## src/rtl/load_cache.sv

```systemverilog
// load_cache: direct-mapped, word-granular read cache in front of a slow memory
// load port. Hits answer next cycle; a miss issues a single memory load and fills the line.
`default_nettype none

module load_cache #(
  parameter int INDEX_BITS = 4
) (
  input  logic        clk,
  input  logic        rst_n,
  input  logic        req_valid,
  input  logic [15:0] req_addr,
  output logic        req_ready,
  output logic        resp_valid,
  output logic [15:0] resp_data,
  output logic        mem_load_en,
  output logic [15:0] mem_load_addr,
  input  logic        mem_load_ready,
  input  logic [15:0] mem_load_data,
  output logic [15:0] hit_count,
  output logic [15:0] miss_count
);

  localparam int LINES    = 1 << INDEX_BITS;
  localparam int TAG_BITS = 16 - INDEX_BITS;

  typedef enum logic [0:0] {
    S_IDLE = 1'b0,
    S_WAIT = 1'b1
  } state_t;

  state_t              state_q, state_d;
  logic [LINES-1:0]    valid_q, valid_d;
  logic [15:0]         addr_q, addr_d;
  logic                resp_valid_q, resp_valid_d;
  logic [15:0]         resp_data_q, resp_data_d;
  logic                mem_load_en_q, mem_load_en_d;
  logic [15:0]         mem_load_addr_q, mem_load_addr_d;
  logic [15:0]         hit_count_q, hit_count_d;
  logic [15:0]         miss_count_q, miss_count_d;

  // Tag/data storage carries no reset; the valid bits alone qualify it.
  logic [TAG_BITS-1:0] tag_q  [LINES];
  logic [15:0]         data_q [LINES];

  logic [INDEX_BITS-1:0] req_idx;
  logic [TAG_BITS-1:0]   req_tag;
  logic [INDEX_BITS-1:0] wait_idx;
  logic                  accept;
  logic                  hit;
  logic                  fill_en;

  assign req_idx  = req_addr[INDEX_BITS-1:0];
  assign req_tag  = req_addr[15:INDEX_BITS];
  assign wait_idx = addr_q[INDEX_BITS-1:0];
  assign accept   = req_valid && (state_q == S_IDLE);
  assign hit      = valid_q[req_idx] && (tag_q[req_idx] == req_tag);

  assign req_ready     = (state_q == S_IDLE);
  assign resp_valid    = resp_valid_q;
  assign resp_data     = resp_data_q;
  assign mem_load_en   = mem_load_en_q;
  assign mem_load_addr = mem_load_addr_q;
  assign hit_count     = hit_count_q;
  assign miss_count    = miss_count_q;

  always_comb begin
    state_d         = state_q;
    valid_d         = valid_q;
    addr_d          = addr_q;
    resp_valid_d    = 1'b0;
    resp_data_d     = resp_data_q;
    mem_load_en_d   = 1'b0;
    mem_load_addr_d = mem_load_addr_q;
    hit_count_d     = hit_count_q;
    miss_count_d    = miss_count_q;
    fill_en         = 1'b0;

    case (state_q)
      S_IDLE: begin
        // A mem_load_ready seen here is a stale completion and is ignored.
        if (accept) begin
          if (hit) begin
            resp_valid_d = 1'b1;
            resp_data_d  = data_q[req_idx];
            hit_count_d  = (hit_count_q == 16'hFFFF) ? hit_count_q : hit_count_q + 16'd1;
          end else begin
            mem_load_en_d   = 1'b1;
            mem_load_addr_d = req_addr;
            addr_d          = req_addr;
            miss_count_d    = (miss_count_q == 16'hFFFF) ? miss_count_q : miss_count_q + 16'd1;
            state_d         = S_WAIT;
          end
        end
      end
      S_WAIT: begin
        if (mem_load_ready) begin
          fill_en           = 1'b1;
          valid_d[wait_idx] = 1'b1;
          resp_valid_d      = 1'b1;
          resp_data_d       = mem_load_data;
          state_d           = S_IDLE;
        end
      end
      default: state_d = S_IDLE;
    endcase
  end

  always_ff @(posedge clk or negedge rst_n) begin
    if (!rst_n) begin
      state_q         <= S_IDLE;
      valid_q         <= '0;
      addr_q          <= 16'h0000;
      resp_valid_q    <= 1'b0;
      resp_data_q     <= 16'h0000;
      mem_load_en_q   <= 1'b0;
      mem_load_addr_q <= 16'h0000;
      hit_count_q     <= 16'h0000;
      miss_count_q    <= 16'h0000;
    end else begin
      state_q         <= state_d;
      valid_q         <= valid_d;
      addr_q          <= addr_d;
      resp_valid_q    <= resp_valid_d;
      resp_data_q     <= resp_data_d;
      mem_load_en_q   <= mem_load_en_d;
      mem_load_addr_q <= mem_load_addr_d;
      hit_count_q     <= hit_count_d;
      miss_count_q    <= miss_count_d;
    end
  end

  always_ff @(posedge clk) begin
    if (fill_en) begin
      tag_q[wait_idx]  <= addr_q[15:INDEX_BITS];
      data_q[wait_idx] <= mem_load_data;
    end
  end

endmodule

`default_nettype wire

```

## config.mk

```make
export PLATFORM = ihp-sg13g2
export DESIGN_NAME = load_cache
export DESIGN_NICKNAME = d
export VERILOG_FILES = /design/src/rtl/load_cache.sv
export SDC_FILE = /design/constraint.sdc
export NUM_CORES = 1
export LEC_CHECK = 0
export ABC_AREA = 0
export BUFFER_PORTS_ARGS = -buffer_cell sg13g2_buf_2
export CAP_MARGIN = 10
export CORE_UTILIZATION = 35
export DETAILED_ROUTE_END_ITERATION = 12
export PLACE_DENSITY = 0.62
export SYNTH_ARGS = -nofsm -noshare
export SYNTH_HDL_FRONTEND = slang
export SYNTH_SLANG_ARGS = --single-unit
```

## constraint.sdc

```tcl
create_clock -name clk -period 2.6 [get_ports clk]
set_input_delay 0.39 -clock clk [delete_from_list [all_inputs] [get_ports clk]]
set_output_delay 0.39 -clock clk [all_outputs]
set_load 0.01 [all_outputs]
```

* Word-level counts from Yosys, hierarchy flattened
Memories as Yosys holds them, arrays and structs flattened. Index checks and enable logic that the tools add are counted. Widths: inputs -> output; s select.
Operators by class: $add $sub $neg 2, magnitude comparators 3, equal/unequal tests 6, multiplexer cells 20, bitwise operators 5, reduce and logical (&&, ||, !) cells 8
Operators by type and width (number):
- $mux 16 | 3
- $add 16x1->16 const B | 2
- $eq 16x16->1 const B | 2
- $pmux 16 s2 | 1
- $or 16x16->16 | 1
- $eq 12x12->1 | 1
- $mux 1 | 12
- $lt 4x5->1 const B | 2
- $reduce_and 4->1 | 2
- $reduce_and 3->1 | 2
- $bmux 1 s4 | 1
- $demux 1 s4 | 1
- $ge 4x1->1 const B | 1
- $ne 2x1->1 const B | 2
- $not 1->1 | 4
- $pmux 1 s2 | 2
- $logic_and 1x1->1 | 3
- $ne 2x2->1 const B | 1
- $reduce_and 2->1 | 1
Word-level totals: bits in registers 83, RAM bits 448, input bits 36, logic and storage cells 54, memories 2
Memory list:
- data_q | depth 16, bits a word 16, read ports 1, clocked after memory_dff 0, wr ports 1, line 43 | logic [15:0] data_q [LINES];
- tag_q | depth 16, bits a word 12, read ports 1, clocked after memory_dff 0, wr ports 1, line 42 | logic [TAG_BITS-1:0] tag_q [LINES];

* Longest topological paths before layout
Gate-level depths: netlist of run 1.
word-level depth 6, mapped depth 15

* Least setup slack after synthesis of run 1
No wires, ideal clock.
path type input-to-reg, start input req_addr[0], end register resp_data_q[0], in the netlist resp_data[0], arrival 1.933 ns, required time 2.462 ns, path slack 0.529 ns, stages 14, buffers on the path 6, path through buf_16 buf_16 mux4_1 mux2_1 xor2_1 or4_1 a221oi_1 buf_1 and4_1 buf_8 nor2_2 buf_8 buf_16 a221oi_1
Between the ends: longest elaborated chain between the ends 5, elaborated cells on any way between the ends 11
Ends and longest elaborated chain:
- start, declared | line 11 | input logic [15:0] req_addr,
- $mem_v2 16x12 / $bmux 1 s4 (equally long branches)
- $eq 12x12->1 / $mux 1 (equally long branches) | line 56 | assign hit = valid_q[req_idx] && (tag_q[req_idx] == req_tag);
- $logic_and 1x1->1 | line 56
- $ne 2x1->1 (no source line)
- $reduce_and 3->1 (no source line)
- end signal, assigned | line 124 | resp_data_q <= resp_data_d;
- end, declared | line 35 | logic [15:0] resp_data_q, resp_data_d;
Several ways; a longest one is shown, not always the timed one. The select of a mux whose other input is x is not followed. A chain may end at the register's enable or synchronous reset.

* Worst setup path in the final report of run 1
start input req_addr[1], end register mem_load_addr_q[14], in the netlist mem_load_addr[14]
Between the ends: longest elaborated chain between the ends 5, elaborated cells on any way between the ends 7
Ends and longest elaborated chain:
- $mem_v2 16x12 / $bmux 1 s4 (equally long branches)
- $eq 12x12->1 / $mux 1 (equally long branches) | line 56
- $logic_and 1x1->1 * | line 56
- $not 1->1 (no source line) *
- $reduce_and 3->1 (no source line) *
- end signal, assigned | line 126 | mem_load_addr_q <= mem_load_addr_d;
- end, declared | line 37 | logic [15:0] mem_load_addr_q, mem_load_addr_d;
Mark *: on every way between the ends. The rest lies on a longest branch, timed or not. The select of a mux whose other input is x is not followed.

==> results.ini, run 1 <==
[floorplanning]
dieWidth_um=392
core.rowCount=94
start_util_pct=35.3
die_y_um=392
die-area_mm2=0.154
core_area_mm2=0.127
taps=0
ios=103

[clocking]
clockRootBuffer=buf_16
cts_buffers=84
postCtsSetupBuffers=0
h-tree-depth=4
clock_latency_ns=0.34
ctsResizeCount=0
cts_sinks=531
clk_pin_slew_ns=0.02
cts_buffer_depth=3
cts_hold_buf=0
cts_tree=done

[place]
io_buffer_count=102
pre_cts_slack_ns=-0.0600
hpwlAfterDp_um=64300
gp_congestion=0.459

[finish]
antenna_cells=0
layout-drive-gt1-share_pct=11.5
fillers=7164
nNetsFinal=2354
area_growth_pct=20.0
fin_util_pct=42.3

[sta]
setup_tns_ns=0
slew_violations=0
min_period_ns=2.26
rsz0062_at_grt=false
drv_fanout=1
setup_viol=0
max_slew_margin_pct=71.7
fin_worst_skew_ns=0.0119
finalWorstSetupSlack_ns=0.340
max_freq_ghz=0.443
worst_slew_pin_slew_ns=0.710
hold_viol_final=0
min_period_over_period_pct=86.9

[worst_setup_path]
critPathMaxStageDelay_ns=0.22
worstSetupStartpointType=input port
path_max_fanout=8
worstReg2RegStart=tag_q[7][3]$_DFFE_PP_
cp_cell_sequence=buf_2 > buf_4 > mux4_1 > mux2_1 > xor2_1 > or4_1 > a221oi_1 > buf_2 > nand4_1 > buf_4 > nand2_1 > buf_8 > buf_8 > mux2_1
worstPathRequired_ns=2.82
r2r_cells=12
setup.worst_path.end_class=flip-flop
path_class=input port to flip-flop
crit_path_top_delay_cell=or4_1
worstReg2RegEnd=mem_load_addr[14]$_DFFE_PN0P_
r2r_setup_slack_ns=0.50
crit_arrival_ns=2.48

[global_route]
antenna_found_initial=0
grt_usage_pct=7.40
grt_pass1_wl_um=130000
grt_pass1_vias=16200
metal4_usage_pct=0.106
grt_overflow=0
grt_max_degree=17
busiest_layer=Metal2
grt_use_metal3_pct=12.6
metal2_usage_pct=17.3

[logic_synthesis]
synth_comb_area_leader=multiplexers
yosysUniqueCellTypes=33
netlist_instances=1615
netlist_area_mm2=0.0447
ys_seq_elements=531
synth-xor-area-share_pct=1.33
synthMuxAreaShare_pct=31.3
synth_compound_area_share_pct=0.864
yosysSeqAreaShare_pct=58.2
synthTopCellsByArea=dfrbpq_1 58%, mux2_1 20%, mux4_1 11%, buf_1 2.1%, xnor2_1 1.2%
synth_top_cell_area_share_pct=58.2
synthSimpleGateAreaFrac_pct=3.38
synth-warning-count=1
yosys.area.top_type=dfrbpq_1
avgSynthCellArea_um2=27.7

[hold_path]
holdCritStartpoint=mem_load_ready
worstHoldEndpoint=state_q$_DFF_PN0_
hold_path_class=input port to flip-flop
hold_depth=2

[routing]
vias=14300
ant_nets=0
first_pass_iters=5
viasPerCell=6.15
drc=0
wl_metal4_um=828
drt_iter0_markers=594
wire_per_inst_um=37.3
wirelength_um=86900
route.metal3.wl_um=40500
wl_metal2_um=45600

[outcome]
status=finished with violations
violations=fanout limit

[pwr]
ir_drop_mv=6.68
leakagePower_nw=4960
p_per_area_mw_per_mm2=534

[flow_run]
max_cap_viol_count=0

-- per-layer routing --
| layer | share of wire [%] | vias to the layer above |
|---|---|---|
| Metal5 | 0.024 | - |
| Metal2 | 52 | 6759 |
| Metal3 | 47 | 137 |
| Metal1 | - | 7424 |
| Metal4 | 0.95 | 8 |
-- sequential cells by signal (all words and copies together), names as in the netlist --
name,flops
tag_q,192
resp_valid,1
resp_data,16
data_q,256
miss_count,16
mem_load_addr,16
mem_load_en,1
hit_count,16
state_q,1
valid_q,16
-- synth_stat cells --
cell type,n
dfrbpq_1,531
mux2_1,503
buf_1,131
mux4_1,128
inv_1,44
xnor2_1,36
buf_2,23
nand3_1,22
a221oi_1,20
nor3_1,20
nand4_1,18
or2_1,18
nor2_1,16
buf_8,13
and2_1,11
nand2_1,10
buf_16,9
and3_1,7
nand2b_1,7
nand3b_1,7
and4_1,5
buf_4,5
nor2b_1,5
o21ai_1,5
xor2_1,5
nor4_1,4
a21oi_1,3
or4_1,3
nor2_2,2
a21o_1,1
a22oi_1,1
or3_1,1
tiehi,1
-- where the power goes --
part           total, mW  switching (mW)  internal [mW]
combinational       3.97            1.33           2.63
clock               8.05            2.58           5.47
sequential          16.6            1.16           15.5
-- placed cells by master (no fill, tap or decap), drive strengths merged --
cell / netlist / final
or3: 1 / 1
and2: 11 / 11
nand2: 10 / 10
mux4: 128 / 128
mux2: 503 / 503
nor4: 4 / 4
a221oi: 20 / 20
or2: 18 / 18
a21oi: 3 / 3
o21ai: 5 / 5
and4: 5 / 5
inv: 44 / 44
nand4: 18 / 18
nor3: 20 / 20
a21o: 1 / 1
and3: 7 / 7
nand3: 22 / 22
buf: 181 / 449
nand3b: 7 / 7
tiehi: 1 / 448
nor2b: 5 / 5
a22oi: 1 / 1
nor2: 18 / 18
or4: 3 / 3
nand2b: 7 / 7
xor2: 5 / 5
xnor2: 36 / 36
dfrbpq: 531 / 531
-- critical path: cells and delay by family --
family / cells / cell delay, ns
buf+inv: 6 / 0.84
compound gates: 1 / 0.21
simple gates: 3 / 0.45
xor+xnor: 1 / 0.13
mux: 3 / 0.47
-- stage by stage --
| step | std cells | hold slack, ns | power (mW) | instance area (um^2) |
|---|---|---|---|---|
| 3_5_place_dp | 2232 | 0.284 | 20.7 | 49200 |
| 4_1_cts | 2330 | 0.176 | 28.8 | 53700 |
| 2_1_floorplan | 2062 | 0.285 | 19.4 | 47900 |
| 6_report | 2330 | 0.216 | 28.6 | 53700 |
| 3_3_place_gp | 2232 | 0.278 | 20.5 | 49200 |
| 5_1_grt | 2330 | 0.176 | 29.6 | 53700 |
-- worst max path at each step --
stage,startpoint,to,cells past startpoint
after floorplan,req_addr[0],resp_data[0]$_DFFE_PN0P_,14
after global placement,req_addr[1],mem_load_addr[7]$_DFFE_PN0P_,14
after detailed placement,req_addr[1],mem_load_addr[14]$_DFFE_PN0P_,14
after CTS,req_addr[1],miss_count[4]$_DFFE_PN0P_,14
after global routing,req_addr[1],miss_count[4]$_DFFE_PN0P_,14
final,req_addr[1],mem_load_addr[14]$_DFFE_PN0P_,14
-- final cells by class --
type / instances / area (um^2) / area share, %
inverter: 44 / 240 / 0.446
tie: 448 / 3250 / 6.06
multi-input combinational: 858 / 16500 / 30.7
clock buffer: 98 / 4450 / 8.29
sequential: 531 / 26000 / 48.5
timing repair buffer: 351 / 3210 / 5.98
-- cell families (layout without fill, tap and decap cells) --
group | count (synthesis) | in the layout
AOI/OAI and AO/OA | 30 | 30
xor gates and xnor gates | 41 | 41
buffers and inverters | 225 | 493
DFF | 531 | 531
muxes | 631 | 631
other | 1 | 448
and+or+nand+nor | 156 | 156
Power figures use the tool's default switching activity.
==> run 2, diff against run 1 <==
--- a/config.mk
+++ b/config.mk
@@ -8,6 +8,7 @@
 export ABC_AREA = 0
 export BUFFER_PORTS_ARGS = -buffer_cell sg13g2_buf_2
 export CAP_MARGIN = 10
+export CORE_MARGIN = 22
 export CORE_UTILIZATION = 35
 export DETAILED_ROUTE_END_ITERATION = 12
 export PLACE_DENSITY = 0.62
==> run 2 against run 1 <==
  * The run still ends with fanout limit unresolved
  * Power barely moved
  * Die area is 4.6% higher
  * First-iteration DRC count is 1.5% lower
  * Fmax grew 0.52%
  * Largest cell class unchanged
  * Non-clock buffer count fell by 10
==> results.ini, run 2 (synthesized netlist as in run 1, its figures left out) <==
[finish]
top_regs=data_q x256, tag_q x192
largest_reg_flops=256  ; unchanged
nNetsFinal=2344  ; -0.42%
antenna_cells=0  ; unchanged
final_cell_mix=531 x dfrbpq_1, 503 x mux2_1, 448 x tiehi, 184 x buf_1, 133 x buf_2
top_register=data_q
layout-drive-gt1-share_pct=11.1  ; -0.42 points
final_common_cell=dfrbpq_1
area_growth_pct=19.7

[global_route]
grt_max_degree=17  ; unchanged
grt_usage_pct=7.15  ; -0.25 points
antenna_found_initial=0  ; unchanged
grt_pass1_wl_um=129000  ; -0.15%
grt_pass1_vias=15800  ; -2.0%
grt_overflow=0  ; unchanged

[floorplanning]
core.rowCount=94  ; unchanged
ios=103  ; unchanged
taps=0  ; unchanged
core_area_mm2=0.127  ; +0.13%
start_util_pct=35.2  ; -0.047 points
die-area_mm2=0.161  ; +4.6%
die_y_um=401  ; +2.3%
dieWidth_um=401  ; +2.3%

[worst_setup_path]
worstPathRequired_ns=2.81  ; about the same
path_max_fanout=8  ; unchanged
setup.worst_path.end_class=flip-flop
r2r_cells=10  ; -2
worstReg2RegStart=tag_q[7][3]$_DFFE_PP_
cp_cell_sequence=buf_2 > buf_8 > buf_8 > buf_8 > mux4_1 > and2_1 > a221oi_1 > xnor2_1 > nor3_1 > and4_1 > buf_8 > buf_8 > nand4_1 > xnor2_1
critPathMaxStageDelay_ns=0.30  ; +0.08 ns
worstReg2RegEnd=hit_count[10]$_DFFE_PN0P_
cp_common_cell=buf_8
crit_path_top_delay_cell=and4_1
worstSetupStartpointType=input port
r2r_setup_slack_ns=0.55  ; +0.05 ns
crit_arrival_ns=2.46  ; -0.02 ns
path_class=input port to flip-flop

[outcome]
violations=fanout limit
status=finished with violations

[clocking]
clockRootBuffer=buf_16
cts_tree=done
h-tree-depth=4  ; unchanged
cts_sinks=531  ; unchanged
ctsResizeCount=0  ; unchanged
postCtsSetupBuffers=0  ; unchanged
cts_hold_buf=0  ; unchanged
cts_buffer_depth=3  ; unchanged
clock_latency_ns=0.34  ; about the same
clk_pin_slew_ns=0.02  ; about the same
cts_buffers=84  ; unchanged

[flow_run]
max_cap_viol_count=0  ; unchanged

[routing]
wl_metal4_um=611  ; -26%
wire_per_inst_um=37.9  ; +1.5%
wl_metal2_um=46400  ; +1.9%
ant_nets=0  ; unchanged
wirelength_um=87800  ; +1.0%
first_pass_iters=6  ; +1
vias=14200  ; -1.2%
route.metal3.wl_um=40800  ; +0.71%
viasPerCell=6.10  ; -0.80%
drt_iter0_markers=585  ; -1.5%
drc=0  ; unchanged

[place]
io_buffer_count=102  ; unchanged
gp_congestion=0.489  ; +6.4%
hpwlAfterDp_um=65200  ; +1.3%

[sta]
setup_tns_ns=0  ; unchanged
slew_violations=0  ; unchanged
drv_fanout=1  ; unchanged
fin_worst_skew_ns=0.00677  ; -0.00515 ns
rsz0062_at_grt=false
min_period_ns=2.25  ; -0.0117 ns
setup_viol=0  ; unchanged
worst_slew_pin_slew_ns=0.684  ; -0.0258 ns
hold_ws_ns=0.258  ; +0.0415 ns
hold_viol_final=0  ; unchanged
max_freq_ghz=0.445  ; +0.52%
min_period_over_period_pct=86.5  ; -0.45 points
max_slew_margin_pct=72.7  ; +1.0 points

[pwr]
leakagePower_nw=4980  ; +0.41%
p_per_area_mw_per_mm2=535  ; +0.23%
ir_drop_mv=6.57  ; -1.7%

[hold_path]
hold_path_class=input port to flip-flop
worstHoldEndpoint=mem_load_addr[10]$_DFFE_PN0P_
hold_depth=2  ; unchanged
holdCritStartpoint=req_addr[10]

==> run 2: changes by cell type in the layout (fill, tap and decap cells not counted) <==
cell,change
buf_1,+1
buf_16,-1
buf_4,-6
buf_2,-4
==> run 2: worst max-delay path by stage <==
stage	endpoint	depth (start not counted)	slack (ns)	startpoint
after CTS	hit_count[10]$_DFFE_PN0P_	14	0.36	req_addr[2]
after detailed placement	hit_count[10]$_DFFE_PN0P_	14	-0.04	req_addr[2]
after global placement	hit_count[8]$_DFFE_PN0P_	14	-0.10	req_addr[2]
after global routing	hit_count[13]$_DFFE_PN0P_	14	0.23	req_addr[2]
after floorplan	resp_data[0]$_DFFE_PN0P_	14	0.53	req_addr[0]
final	hit_count[10]$_DFFE_PN0P_	14	0.35	req_addr[2]
==> run 2: final cells by class <==
cell class / instances / area [um^2]
sequential: 531 / 26000
fill: 7159 / 73400
multi-input combinational: 858 / 16500
tie: 448 / 3250
timing repair buffer: 341 / 3040
clock buffer: 98 / 4450
inverter: 44 / 240
==> run 2: metal layers <==
metal	GRT usage (%)	part of all wire, %
Metal4	0	0.70
Metal5	0	0
Metal2	17.0	53
Metal3	12.1	46
==> run 2: critical path: cells and delay by family <==
kind / cells / cell delay (ns)
multiplexers: 1 / 0.23
AO/OA/AOI/OAI: 1 / 0.19
AND/OR/NAND/NOR: 4 / 0.71
XOR/XNOR: 2 / 0.25
buffers and inverters: 6 / 0.69
==> run 2: power breakdown <==
group          internal (mW)  switching [mW]
logic                   2.62            1.33
registers               15.5            1.15
clock network           5.47            2.60
==> run 2: stage by stage <==
step	utilization, %	std cells	setup slack, ns	cell area [um^2]	power (mW)
after floorplan	-	2062	0.529	47900	19.4
after global placement	38.6	2222	-0.104	49000	20.5
after detailed placement	38.6	2222	-0.0404	49000	20.6
after CTS	42.2	2320	0.364	53500	28.7
after global routing	42.2	2320	0.230	53500	29.6
final	42.2	2320	0.352	53500	28.6
==> run 3, diff against run 2 <==
--- a/config.mk
+++ b/config.mk
@@ -10,8 +10,10 @@
 export CAP_MARGIN = 10
 export CORE_MARGIN = 22
 export CORE_UTILIZATION = 35
+export CTS_CLUSTER_DIAMETER = 50
+export CTS_CLUSTER_SIZE = 6
 export DETAILED_ROUTE_END_ITERATION = 12
-export PLACE_DENSITY = 0.62
+export PLACE_DENSITY = 0.64
 export SYNTH_ARGS = -nofsm -noshare
 export SYNTH_HDL_FRONTEND = slang
 export SYNTH_SLANG_ARGS = --single-unit
==> constraint.sdc (replaced) <==
create_clock -name clk -period 2.05 [get_ports clk]
set_input_delay 0.3075 -clock clk [delete_from_list [all_inputs] [get_ports clk]]
set_output_delay 0.3075 -clock clk [all_outputs]
set_load 0.01 [all_outputs]
==> run 3 against run 2 <==
  * The flow still finishes with violations (fanout limit)
  * First-iteration DRC count increased by 13%
  * Clock power increased by 62%
  * Count of clock-buffer cells in the layout increased by 34
  * Critical path depth increased by 1
  * Register-to-register slack got worse by 0.52 ns
  * Global-route usage about the same
  * Routed wire length about the same
==> results.ini, run 3 (synthesized netlist as in run 1, its figures left out) <==
[place]
placed_cell_area_mm2=0.0496  ; +1.1%
io_buffer_count=102  ; unchanged
gp_congestion=0.486  ; -0.61%
hpwlAfterDp_um=64700  ; -0.69%

[finish]
nNetsFinal=2418  ; +3.2%
antenna_cells=0  ; unchanged
final_area_mm2=0.0558  ; +4.3%
area_growth_pct=24.8
fin_util_pct=44.0  ; +1.8 points
final_common_cell=dfrbpq_1
largest_reg_flops=256  ; unchanged
top_regs=data_q x256, tag_q x192
top_register=data_q
layout-drive-gt1-share_pct=14.1  ; +3.0 points
final_cell_mix=531 x dfrbpq_1, 503 x mux2_1, 448 x tiehi, 188 x buf_1, 157 x buf_2

[clocking]
clk_pin_slew_ns=0.02  ; about the same
cts_tree=done
cts_sinks=531  ; unchanged
cts_buffer_depth=3  ; unchanged
clockRootBuffer=buf_16
clock_latency_ns=0.36  ; +0.02 ns
cts_buffers=116  ; +38%
h-tree-depth=4  ; unchanged

[floorplanning]
ios=103  ; unchanged
start_util_pct=35.2  ; unchanged
core.rowCount=94  ; unchanged
core_area_mm2=0.127  ; unchanged
dieWidth_um=401  ; unchanged
die_y_um=401  ; unchanged
die-area_mm2=0.161  ; unchanged
taps=0  ; unchanged

[sta]
worst_slew_pin_slew_ns=0.595  ; -0.0890 ns
min_period_ns=2.05
rsz0062_at_grt=true
max_slew_margin_pct=76.3  ; +3.6 points
hold_viol_final=0  ; unchanged
drv_fanout=1  ; unchanged
min_period_over_period_pct=99.8
max_freq_ghz=0.489
setup_viol=0  ; unchanged
slew_violations=0  ; unchanged
fin_worst_skew_ns=0.0252  ; +0.0185 ns

[flow_run]
max_cap_viol_count=0  ; unchanged

[worst_setup_path]
setup.worst_path.end_class=flip-flop
worstPathRequired_ns=2.27  ; -0.54 ns
path_class=input port to flip-flop
worstSetupStartpointType=input port
path_max_fanout=7  ; -1
crit_arrival_ns=2.27  ; -0.19 ns

[routing]
drc=0  ; unchanged
route.metal3.wl_um=40000  ; -1.9%
drt_iter0_markers=661  ; +13%
wl_metal4_um=935  ; +53%
ant_nets=0  ; unchanged
wirelength_um=87800  ; about the same
wl_metal2_um=46900  ; +0.92%
vias=14600  ; +3.0%
first_pass_iters=5  ; -1
viasPerCell=6.01  ; -1.5%
wire_per_inst_um=36.2  ; -4.4%

[pwr]
leakagePower_nw=4890  ; -1.9%
p_per_area_mw_per_mm2=704  ; +32%
ir_drop_mv=8.09  ; +23%

[outcome]
violations=fanout limit
status=finished with violations

[global_route]
grt_usage_pct=7.18  ; +0.032 points
grt_pass1_wl_um=131000  ; +1.1%
grt_overflow=0  ; unchanged
grt_max_degree=17  ; unchanged
antenna_found_initial=0  ; unchanged
grt_pass1_vias=16200  ; +2.0%

[hold_path]
hold_path_class=input port to flip-flop

==> run 3: cell types whose count changed in the layout (fill, tap and decap cells not counted), sizes merged <==
cell and change:
inv +29, buf +75, dlygate4sd3 +1
==> run 3: worst max-delay path, cell delays in order <==
cell      delay (ns)
buf_2           0.10
buf_8           0.11
buf_1           0.16
mux4_1          0.19
mux2_1          0.11
o21ai_1         0.06
or4_1           0.16
a221oi_1        0.16
buf_2           0.13
buf_2           0.08
and4_1          0.17
buf_8           0.10
buf_4           0.11
nand4_1         0.15
xnor2_1         0.14
==> run 3: area by class of cell <==
cell class	count	area [um^2]
tie	448	3250
clock buffer	132	5920
clock inverter	29	203
fill	7046	71100
sequential	531	26000
multi-input combinational	858	16500
timing repair buffer	383	3650
inverter	44	240
==> run 3: report_power, final <==
part	switching [mW]	total, mW	internal (mW)
clock	3.81	13.1	9.27
combinational	1.70	5.09	3.39
sequential	1.48	21.1	19.6
total	7.00	39.3	32.3
==> run 3: worst paths after layout <==
check	start	slack [ns]	end	cells past startpoint
worst max-delay path	req_addr[0]	0.004	hit_count[5]$_DFFE_PN0P_	15
worst min-delay path	mem_load_data[15]	0.16	resp_data[15]$_DFFE_PN0P_	3
worst max register to register	tag_q[7][3]$_DFFE_PP_	0.03	hit_count[5]$_DFFE_PN0P_	12
worst min register to register	miss_count[6]$_DFFE_PN0P_	0.29	miss_count[6]$_DFFE_PN0P_	1
max in group asynchronous	rst_n	1.13	hit_count[12]$_DFFE_PN0P_	4
min in group asynchronous	rst_n	0.25	mem_load_addr[6]$_DFFE_PN0P_	1
==> run 3: what timing repair did <==
item | 4_1_cts | 5_1_grt
hold buffers | 0 | 1
endpoints found under the hold margin | 0 | 1
gates resized for setup | 2 | 4
setup endpoints to repair | 16 | 24
pin swaps | 1 | 8
setup buffers | 1 | 4
==> run 3: metrics by stage <==
step	setup TNS, ns	power [mW]	instances	worst slack [ns]	hold WS [ns]
floorplan	0	24.7	2062	0.0617	0.285
global placement	-22.49	26.0	2258	-0.475	0.281
detailed placement	-24.09	26.3	2258	-0.550	0.284
CTS	0	39.4	2420	0.0214	0.0269
global route	-0.0295	40.6	2425	-0.0165	0.0271
finish	0	39.3	2425	0.00381	0.165
==> run 3: per-layer routing <==
layer | vias to the layer above | share of wire (%) | GRT usage [%]
Metal5 | - | 0 | 0
Metal4 | 0 | 1.1 | 0.0131
Metal3 | 141 | 46 | 12.0
Metal2 | 6850 | 53 | 17.2
Metal1 | 7582 | - | -
